File: config.mk
export PLATFORM = asap7
export DESIGN_NAME = cache_refill_ctrl
export DESIGN_NICKNAME = d
export VERILOG_FILES = /design/src/rtl/cache_refill_ctrl_pkg.sv /design/src/rtl/cache_refill_ctrl_way_onehot_normalize.sv /design/src/rtl/cache_refill_ctrl.sv
export SDC_FILE = /design/constraint.sdc
export NUM_CORES = 1
export LEC_CHECK = 0
export CAP_MARGIN = 5
export CELL_PAD_IN_SITES_DETAIL_PLACEMENT = 2
export CELL_PAD_IN_SITES_GLOBAL_PLACEMENT = 2
export CORE_ASPECT_RATIO = 1.1
export CORE_MARGIN = 2
export CORE_UTILIZATION = 33
export CORNER = TC
export DETAILED_ROUTE_END_ITERATION = 16
export DONT_BUFFER_PORTS = 1
export PLACE_DENSITY_LB_ADDON = 0.1
export SLEW_MARGIN = 20
export SYNTH_ARGS = -nofsm -noshare
export SYNTH_HDL_FRONTEND = slang
export SYNTH_SLANG_ARGS = --single-unit
File: constraint.sdc
# times in ps, capacitances in fF
create_clock -name clk -period 270 [get_ports clk]
set_input_delay 27 -clock clk [delete_from_list [all_inputs] [get_ports clk]]
set_output_delay 27 -clock clk [all_outputs]
set_load 1 [all_outputs]
File: src/rtl/cache_refill_ctrl_pkg.sv
// cache_refill_ctrl_pkg: cache geometry and refill FSM state encoding shared
// by the refill controller and its helpers.
`default_nettype none

package cache_refill_ctrl_pkg;

  localparam int NUM_SETS = 256;
  localparam int NUM_WAYS = 4;
  localparam int INDEX_W  = 8;
  localparam int ADDR_W   = 16;

  localparam logic [2:0] ST_IDLE     = 3'd0;
  localparam logic [2:0] ST_VICTIM   = 3'd1;
  localparam logic [2:0] ST_WAIT_WAY = 3'd2;
  localparam logic [2:0] ST_REQ      = 3'd3;
  localparam logic [2:0] ST_FILL     = 3'd4;
  localparam logic [2:0] ST_DONE     = 3'd5;

  function automatic int tag_width(input int ofs_w);
    return ADDR_W - INDEX_W - ofs_w;
  endfunction

endpackage

`default_nettype wire

File: src/rtl/cache_refill_ctrl_way_onehot_normalize.sv
// way_onehot_normalize: reduces a victim-way vector to a single one-hot way,
// keeping the lowest set bit and falling back to way 0 when nothing is set.
`default_nettype none

module way_onehot_normalize
  import cache_refill_ctrl_pkg::*;
(
  input  logic [NUM_WAYS-1:0] way_i,
  output logic [NUM_WAYS-1:0] way_o
);

  // Scan from the top so the lowest set bit is the last one written.
  always_comb begin
    way_o    = '0;
    way_o[0] = 1'b1;
    for (int i = NUM_WAYS - 1; i >= 0; i--) begin
      if (way_i[i]) begin
        way_o    = '0;
        way_o[i] = 1'b1;
      end
    end
  end

endmodule

`default_nettype wire

File: src/rtl/cache_refill_ctrl.sv
// cache_refill_ctrl: on a miss, obtains a victim way, reads the line from
// memory, writes each beat into the data array, then installs the tag.
`default_nettype none

module cache_refill_ctrl
  import cache_refill_ctrl_pkg::*;
#(
  parameter  int DATA_W = 32,
  parameter  int BEATS  = 4,
  localparam int OFS_W  = $clog2(BEATS),
  localparam int TAG_W  = ADDR_W - INDEX_W - OFS_W
) (
  input  logic                clk,
  input  logic                rst,
  input  logic                miss_req,
  input  logic [ADDR_W-1:0]   miss_addr,
  output logic                busy,
  output logic                miss_ack,
  output logic                repl_enable,
  output logic [INDEX_W-1:0]  repl_set_addr,
  input  logic [NUM_WAYS-1:0] repl_way_sel,
  output logic                mem_rd_valid,
  input  logic                mem_rd_ready,
  output logic [ADDR_W-1:0]   mem_rd_addr,
  input  logic                mem_data_valid,
  input  logic [DATA_W-1:0]   mem_data,
  output logic                wr_en,
  output logic [NUM_WAYS-1:0] wr_way,
  output logic [INDEX_W-1:0]  wr_set,
  output logic [OFS_W-1:0]    wr_word,
  output logic [DATA_W-1:0]   wr_data,
  output logic                tag_wr_en,
  output logic [TAG_W-1:0]    tag_wr
);

  logic [2:0]              state_q, state_d;
  logic [ADDR_W-1:OFS_W]   line_q, line_d;
  logic [NUM_WAYS-1:0]     way_q, way_d;
  logic [OFS_W-1:0]        cnt_q, cnt_d;
  logic [NUM_WAYS-1:0]     w_way_norm;
  logic [INDEX_W-1:0]      w_index;
  logic [TAG_W-1:0]        w_tag;
  logic                    w_last_beat;
  logic                    unused_ofs;

  // Only the line is kept; the word offset of the miss does not matter.
  assign unused_ofs  = ^miss_addr[OFS_W-1:0];
  assign w_index     = line_q[OFS_W +: INDEX_W];
  assign w_tag       = line_q[ADDR_W-1 -: TAG_W];
  assign w_last_beat = (cnt_q == OFS_W'(BEATS - 1));

  way_onehot_normalize u_way_norm (
    .way_i (repl_way_sel),
    .way_o (w_way_norm)
  );

  always_comb begin
    state_d = state_q;
    line_d  = line_q;
    way_d   = way_q;
    cnt_d   = cnt_q;
    case (state_q)
      ST_IDLE: begin
        if (miss_req) begin
          line_d  = miss_addr[ADDR_W-1:OFS_W];
          state_d = ST_VICTIM;
        end
      end
      ST_VICTIM: state_d = ST_WAIT_WAY;
      ST_WAIT_WAY: begin
        way_d   = w_way_norm;
        state_d = ST_REQ;
      end
      ST_REQ: begin
        if (mem_rd_ready) begin
          cnt_d   = '0;
          state_d = ST_FILL;
        end
      end
      ST_FILL: begin
        if (mem_data_valid) begin
          cnt_d = cnt_q + 1'b1;
          if (w_last_beat) begin
            state_d = ST_DONE;
          end
        end
      end
      ST_DONE: state_d = ST_IDLE;
      default: state_d = ST_IDLE;
    endcase
  end

  always_comb begin
    busy          = (state_q != ST_IDLE);
    repl_enable   = 1'b0;
    repl_set_addr = '0;
    mem_rd_valid  = 1'b0;
    mem_rd_addr   = '0;
    wr_en         = 1'b0;
    wr_way        = '0;
    wr_set        = '0;
    wr_word       = '0;
    wr_data       = '0;
    tag_wr_en     = 1'b0;
    tag_wr        = '0;
    miss_ack      = 1'b0;
    case (state_q)
      ST_VICTIM: begin
        repl_enable   = 1'b1;
        repl_set_addr = w_index;
      end
      ST_REQ: begin
        mem_rd_valid = 1'b1;
        mem_rd_addr  = {line_q, {OFS_W{1'b0}}};
      end
      ST_FILL: begin
        if (mem_data_valid) begin
          wr_en   = 1'b1;
          wr_way  = way_q;
          wr_set  = w_index;
          wr_word = cnt_q;
          wr_data = mem_data;
        end
      end
      ST_DONE: begin
        tag_wr_en = 1'b1;
        tag_wr    = w_tag;
        miss_ack  = 1'b1;
      end
      default: ;
    endcase
  end

  always_ff @(posedge clk) begin
    if (rst) begin
      state_q <= ST_IDLE;
      line_q  <= '0;
      way_q   <= '0;
      cnt_q   <= '0;
    end else begin
      state_q <= state_d;
      line_q  <= line_d;
      way_q   <= way_d;
      cnt_q   <= cnt_d;
    end
  end

endmodule

`default_nettype wire

# ---- After elaboration in Yosys (flattened, before gate mapping)
# Cells that the tools add are included.
dict set report word_totals {
  in_bits 57
  wordCells 49
  ff_bits 23
}
dict set report op_classes {
  eq_ne 10
  mux 28
  n_reduce_logical 6
  n_addsub 1
}
# operator n
set ops {}
lappend ops {{$mux 32} 2}
lappend ops {{$mux 4} 6}
lappend ops {{$mux 8} 3}
lappend ops {{$mux 16} 1}
lappend ops {{$pmux 3 s5} 1}
lappend ops {{$mux 3} 4}
lappend ops {{$mux 2} 4}
lappend ops {{$ne 2x2->1 const B} 4}
lappend ops {{$eq 3x2->1 const B} 2}
lappend ops {{$eq 3x3->1 const B} 2}
lappend ops {{$mux 6} 1}
lappend ops {{$mux 1} 5}
lappend ops {{$pmux 2 s2} 1}
lappend ops {{$reduce_and 4->1} 1}
lappend ops {{$eq 3x1->1 const B} 1}
lappend ops {{$logic_not 3->1} 1}
lappend ops {{$reduce_and 3->1} 1}
lappend ops {{$reduce_bool 3->1} 1}
lappend ops {{$add 2x1->2 const B} 1}
lappend ops {{$eq 2x2->1 const B} 1}
lappend ops {{$reduce_and 2->1} 1}
lappend ops {{$reduce_bool 2->1} 1}

# ---- Longest topological paths before layout
# Gate-level depths: netlist of the first run.
dict set report depth {
  word_depth 4
  mapped_depth 6
  ltp_nobuf 5
}

# ---- Modules after synthesis
# Synthesis of the first run repeated with hierarchy kept, for this count alone.
dict set report hier_totals {
  cells_unflattened 199
  hier_area_um2 23.649
}
# mod area_per_inst_um2 instances seq_area_each_um2 cells_per_inst
set modules_own_cells {}
lappend modules_own_cells {cache_refill_ctrl 23.036 1 6.707 191}
lappend modules_own_cells {way_onehot_normalize 0.612 1 0.000 8}

# ---- Worst setup path after synthesis of the first run
# OpenSTA, ideal clock, no wires.
dict set report synth_path {
  path_type {register to output}
  startpoint {register state_q[2]}
  endpoint {output port mem_rd_addr[10]}
  path_stages_with_launch 6
  path_buffers 2
  path_slack_ps 39.5
  t_arrival_ps 203.5
  path_cell_list {DFFHQNx1 INVx1 OR3x1 BUFx3 BUFx4f NOR2x1}
}
dict set report synth_between {
  elab_chain_len 2
}
# item line
set synth_lines {}
lappend synth_lines {{start: declaration} cache_refill_ctrl.sv:36} ;# logic [2:0] state_q, state_d;
lappend synth_lines {{start signal: assignment} cache_refill_ctrl.sv:141} ;# state_q <= state_d;
lappend synth_lines {{$eq 3x2->1} cache_refill_ctrl.sv:107} ;# case (state_q)
lappend synth_lines {{$mux 16} cache_refill_ctrl.sv:107}
lappend synth_lines {{end: declaration} cache_refill_ctrl.sv:24} ;# output logic [ADDR_W-1:0] mem_rd_addr,
# Every way passes these cells.

# ---- Worst setup path after layout of the first run
dict set report layout_path {
  startpoint {register state_q[1]}
  endpoint {output port wr_set[6]}
}
dict set report layout_between {
  elab_chain_len 2
}
# item line
set layout_lines {}
lappend layout_lines {{$eq 3x3->1} cache_refill_ctrl.sv:107}
lappend layout_lines {{$mux 8} cache_refill_ctrl.sv:107}
lappend layout_lines {{end: declaration} cache_refill_ctrl.sv:29} ;# output logic [INDEX_W-1:0] wr_set,
# Every way passes these cells.

==> results_dict.tcl, run 1 <==
set metrics [dict create \
    fp.coreArea_um2 69.1 \
    finalNetCount 291 \
    place_area_um2 24.2 \
    avgRoutedWirePerCell_um 2.77 \
    synth_area_leaders "DFFHQNx1, NOR2x1, AND2x2" \
    grt-ovfl-total 0 \
    finalClockSkew_ps 4.03 \
    power.internal_mw 0.199 \
    yosysUniqueCellTypes 32 \
    power_frac_clock 0.196 \
    hold_violations 0 \
    status "finished with violations" \
    yosys_register_bits 23 \
    synth_commonest_cells "NOR2x1, AND2x2, DFFHQNx1" \
    port_buffers 0 \
    stdcell_count 297 \
    failed_checks "setup timing" \
    fmax_ghz 3.63 \
    synth.largest_area_cell "DFFHQNx1" \
    cts-root-buf "BUFx2" \
    required_ps 243 \
    drt-m2-wl_um 215 \
    maxCapViolations 0 \
    setup_violations 31 \
    clk_latency_ps 49 \
    die_area_um2 155 \
    dr.first_iter.drc_count 13 \
    start_util 0.341 \
    start_kind "register" \
    grt_setup_unrepaired "yes" \
    htreeDepth 1 \
    wl_m4_um 118 \
    synth_seq_area_share 0.284 \
    hold-worst-slack_ps 1.81 \
    power_leakage_nw 25.5 \
    maxSlewHeadroom 0.766 \
    yosysMostFrequentCell "NOR2x1" \
    fin_ws_ps -5.47 \
    critPathKind "reg -> out" \
    switching_power_mw 0.105 \
    netlist_area_um2 23.6 \
    drive_gt1_frac 0.519 \
    final_core_util 0.401 \
    dpl.hpwl_um 663 \
    dr_wl_m3_um 363 \
    critPathCaptureType "primary output" \
    die_height_um 12.9 \
    final_max_slew_viol_count 0 \
    ys.flop_type "DFFHQNx1" \
    grt_pass1_vias 1964 \
    routed.top_layer "M5" \
    cts.clk_slew.worst_paths_ps 42 \
    rows 32 \
    place_ws_ps 24.9 \
    comb_power_share 0.331 \
    placedCellCount 256 \
    avgSynthCellArea_um2 0.117 \
    ys.warnings.count 1 \
    fillCellCount 471 \
    cts.sinks 23 \
    worstPathArrival_ps 248 \
    ios 139 \
    grtUsageTotal 0.0610 \
    grt_pass1_wl_mm 1.18 \
    numCtsBuffers 3 \
    die_w_um 12.1 \
    viasPerCell 6.44 \
    hold_path_class "in -> reg" \
    drtPass1Iterations 2 \
    p_seq_frac 0.473 \
    gp_congestion 0.553 \
    async_reset_ff_frac 0 \
    n_antenna_cell 0 \
    min_period_ps 275 \
    drc_errors 0 \
    ant_nets 0 \
    grt_max_degree 36 \
    final_area_um2 27.7 \
    path_max_fanout 14 \
    switching_share 0.346 \
    ir_drop_uv 2180 \
    syn_inst 202 \
    num_vias 1914 \
    worst_pin_slew_ps 74.9 \
    synth_top_area_frac 0.284 \
    wirelength_um 824 \
    fin_crit_sh 1.02 \
    area_growth_pct 17.5 \
    clockBufferDepth 2 \
    power_density_mw_per_mm2 11000 \
    cts_tree "built" \
]
critical path, stage by stage, from the launching register on:
cell and delay [ps]:
DFFHQNx2 74, NAND2x2 16, OR3x2 51, BUFx6f 32
NOR2x1 19
timing repair:
action	in CTS	in global routing
pin swaps	0	2
gates resized for setup	12	2
hold buffers	25	7
setup buffers	4	0
gates cloned	0	1
endpoints found under the setup margin	77	62
hold endpoints to repair	20	7
kinds of logic after synthesis:
family / Yosys count / synth area share
compound gates: 26 / 0.138
buf+inv: 34 / 0.117
flops: 23 / 0.284
other cells: 1 / 0.00186
simple gates: 118 / 0.459
layout make-up:
cell class / instances / area, um2 / area share
Multi-Input combinational cell: 144 / 14.1 / 0.509
Sequential cell: 23 / 6.74 / 0.243
Timing Repair Buffer: 43 / 3.59 / 0.129
Tap cell: 64 / 1.87 / 0.0674
Inverter: 16 / 0.816 / 0.0295
Clock buffer: 4 / 0.423 / 0.0153
Timing Repair inverter: 1 / 0.0875 / 0.00316
Tie cell: 2 / 0.0875 / 0.00316
power groups by stage:
stage	combinational, mW	clock, mW	sequential (mW)
after floorplan	0.0865	0	0.146
after global placement	0.0865	0	0.150
after detailed placement	0.0877	0	0.150
after CTS	0.100	0.0606	0.145
after global routing	0.108	0.0629	0.146
final	0.101	0.0596	0.144
cells in the final DEF, fill, tap and decap left out:
cell	Yosys	final
INVx4	1	1
AO21x1	1	1
OR4x1	1	1
DFFHQNx1	23	21
OA211x2	15	15
TIELOx1	1	2
INVx6	0	1
INVx2	0	3
NAND2x1	14	14
AOI211x1	1	1
BUFx3	4	6
AND3x2	1	1
AND4x2	1	1
OR3x1	7	5
AND3x1	5	5
NAND2x2	2	2
AND2x4	4	4
OA221x2	1	1
NOR2x1	44	44
AOI21x1	3	3
DFFHQNx2	0	2
AO31x2	1	1
INVx1	15	12
BUFx10	0	1
OR5x1	1	1
BUFx6f	3	5
OR4x2	1	1
OR2x2	3	3
BUFx2	8	35
AND2x2	32	32
OA21x2	3	3
OR3x2	1	3
AND4x1	1	1
AO32x1	1	1
registers in the layout, summed over array words and instances, names as in the netlist:
name and flops:
line_q 14, way_q 4, state_q 3, cnt_q 2
layer usage:
layer / GRT usage / vias up
M2: 0.0869 / 930
M4: 0.0518 / 111
M1: - / 702
M5: 0.0525 / 0
M3: 0.114 / 171
M7: 0 / -
M6: 0 / 0
final timing paths:
path | startpoint | end | slack (ps) | depth (start not counted)
worst max-delay path | state_q[1] | wr_set[6] | -5 | 4
worst min-delay path | miss_addr[15] | line_q[15] | 2 | 2
worst max register to register | state_q[0] | way_q[2] | 17 | 7
worst min register to register | way_q[0] | way_q[0] | 62 | 1
per-stage QoR:
step | total power [mW] | TNS, ps
6_report | 0.305 | -79.6
5_1_grt | 0.316 | -543
4_1_cts | 0.305 | -94.0
3_5_place_dp | 0.238 | 0
3_3_place_gp | 0.236 | 0
2_1_floorplan | 0.232 | 0
(Power assumes the default switching activity.)
==> run 2, diff against run 1 <==
--- a/config.mk
+++ b/config.mk
@@ -15,6 +15,7 @@
 export DETAILED_ROUTE_END_ITERATION = 16
 export DONT_BUFFER_PORTS = 1
 export PLACE_DENSITY_LB_ADDON = 0.1
+export SKIP_CTS_REPAIR_TIMING = 1
 export SLEW_MARGIN = 20
 export SYNTH_ARGS = -nofsm -noshare
 export SYNTH_HDL_FRONTEND = slang
==> run 2 against run 1 <==
Compared with the run above: the run still ends with setup timing unresolved; hold slack worse by 0.24 ps; largest cell class unchanged; wire length is 0.24% higher; final cell count stayed put; die area stayed put; critical endpoint unchanged; sequential cell count unchanged; sequential power about the same; clock power rose by 0.8%; register-to-register slack worse by 7 ps; critical path type unchanged; first-iteration DRC count is 46% higher; worst setup slack worse by 1.8 ps; total power increased by 1.0%; via count is 0.31% lower.
==> results_dict.tcl, run 2 (synthesis gave the netlist of run 1 again) <==
set metrics [dict create \
    grt.m4_usage 0.0505 \
    r2r_slack_ps 10 \
    critPathCaptureType "primary output" \
    ir_drop_uv 2180 \
    fillCellCount 477 \
    finalClockSkew_ps 4.03 \
    rows 32 \
    grtUsageTotal 0.0575 \
    grt_pass1_vias 1825 \
    fp.coreArea_um2 69.1 \
    n_antenna_cell 0 \
    viasPerCell 6.42 \
    maxSlewHeadroom 0.766 \
    num_vias 1908 \
    hold_depth 2 \
    hold-worst-slack_ps 1.57 \
    cts.clk_slew.worst_paths_ps 42 \
    fin_ws_ps -7.30 \
    avgRoutedWirePerCell_um 2.78 \
    hold_violations 0 \
    drc_errors 0 \
    final_max_slew_viol_count 0 \
    gp_congestion 0.553 \
    grt_max_degree 36 \
    required_ps 243 \
    grt_pass1_wl_mm 1.11 \
    layout_common_cells "NOR2x1, BUFx2, AND2x2" \
    ant_nets 0 \
    start_util 0.341 \
    die_w_um 12.1 \
    dpl.hpwl_um 663 \
    maxCapViolations 0 \
    start_kind "register" \
    critPathKind "reg -> out" \
    numCtsBuffers 3 \
    ios 139 \
    grt_util_m3 0.107 \
    fmax_ghz 3.61 \
    top_usage_layer "M3" \
    finalNetCount 291 \
    die_area_um2 155 \
    cp-endpoint "wr_set[6]" \
    reg_top3 "line_q: 14 flops, way_q: 4 flops, state_q: 3 flops" \
    drtPass1Iterations 2 \
    dr.first_iter.drc_count 19 \
    worstPathArrival_ps 250 \
    power_mw 0.308 \
    port_buffers 0 \
    htreeDepth 1 \
    cts_tree "built" \
    r2r_cells 7 \
    min_period_ps 277 \
    status "finished with violations" \
    clk_latency_ps 50 \
    multi_input_area_um2 14.1 \
    die_height_um 12.9 \
    grt-ovfl-total 0 \
    drive_gt1_frac 0.515 \
    setup_violations 31 \
    clockBufferDepth 2 \
    path_max_fanout 14 \
    regMostFlops "line_q" \
    cts.sinks 23 \
    failed_checks "setup timing" \
    grt_setup_unrepaired "yes" \
    r2r-start "state_q[2]" \
    hold_path_class "in -> reg" \
    grtUsagem2 0.0802 \
    final_common_cell "NOR2x1" \
    wirelength_um 826 \
    worst_pin_slew_ps 74.8 \
    area_growth_pct 17.2 \
    fin_crit_sh 1.03 \
    crit_start "state_q[1]" \
    cts-root-buf "BUFx2" \
    seq_area_um2 6.74 \
    power_density_mw_per_mm2 11100 \
    r2r_end "line_q[3]" \
    largest_reg_flops 14 \
    power_leakage_nw 25.3 \
]
-- run 2: worst max-delay path, cell delays in order, from the launching register on --
cell	delay (ps)
DFFHQNx2	74
NAND2x2	16
OR3x2	51
BUFx6f	32
NOR2x1	21
-- run 2: final cells by class --
type                       instances  share of cell area
clock buffer                       4              0.0153
inverter                          16              0.0290
multi-input combinational        144               0.510
sequential                        23               0.244
tap                               64              0.0675
tie                                2             0.00317
timing repair buffer              43               0.128
timing repair inverter             1             0.00317
-- run 2: how the worst min path moves through the flow --
stage,from,end,slack [ps]
6_report,miss_addr[13],line_q[13],2
2_1_floorplan,mem_data_valid,cnt_q[1],37
5_1_grt,miss_addr[9],line_q[9],-0.2
4_1_cts,rst,way_q[3],-41
3_5_place_dp,rst,state_q[2],23
3_3_place_gp,rst,way_q[3],23
-- run 2: report_power, final --
part	total [mW]	internal (mW)	leakage (nW)	switching [mW]
Combinational	0.103	0.0502	19.6	0.0531
Sequential	0.144	0.124	5.26	0.0205
Clock	0.0601	0.0271	0.512	0.0330
-- run 2: per-stage QoR --
stage | TNS, ps | std cells | area, um2 | utilization | setup slack, ps
floorplan | 0 | 203 | 23.6 | - | 39.5
global placement | 0 | 256 | 24.2 | 0.351 | 26.9
detailed placement | 0 | 256 | 24.2 | 0.351 | 24.9
CTS | -1678 | 260 | 24.6 | 0.357 | -37.9
global route | -501 | 297 | 27.6 | 0.400 | -13.6
finish | -93.7 | 297 | 27.6 | 0.400 | -7.30
-- run 2: per-layer routing --
metal / up-vias / part of all wire / routed length (um)
M7: - / 0 / 0
M6: 0 / 0 / 0
M5: 0 / 0.15 / 123
M4: 107 / 0.15 / 120
M3: 174 / 0.45 / 368
M2: 925 / 0.26 / 214
M1: 702 / - / -
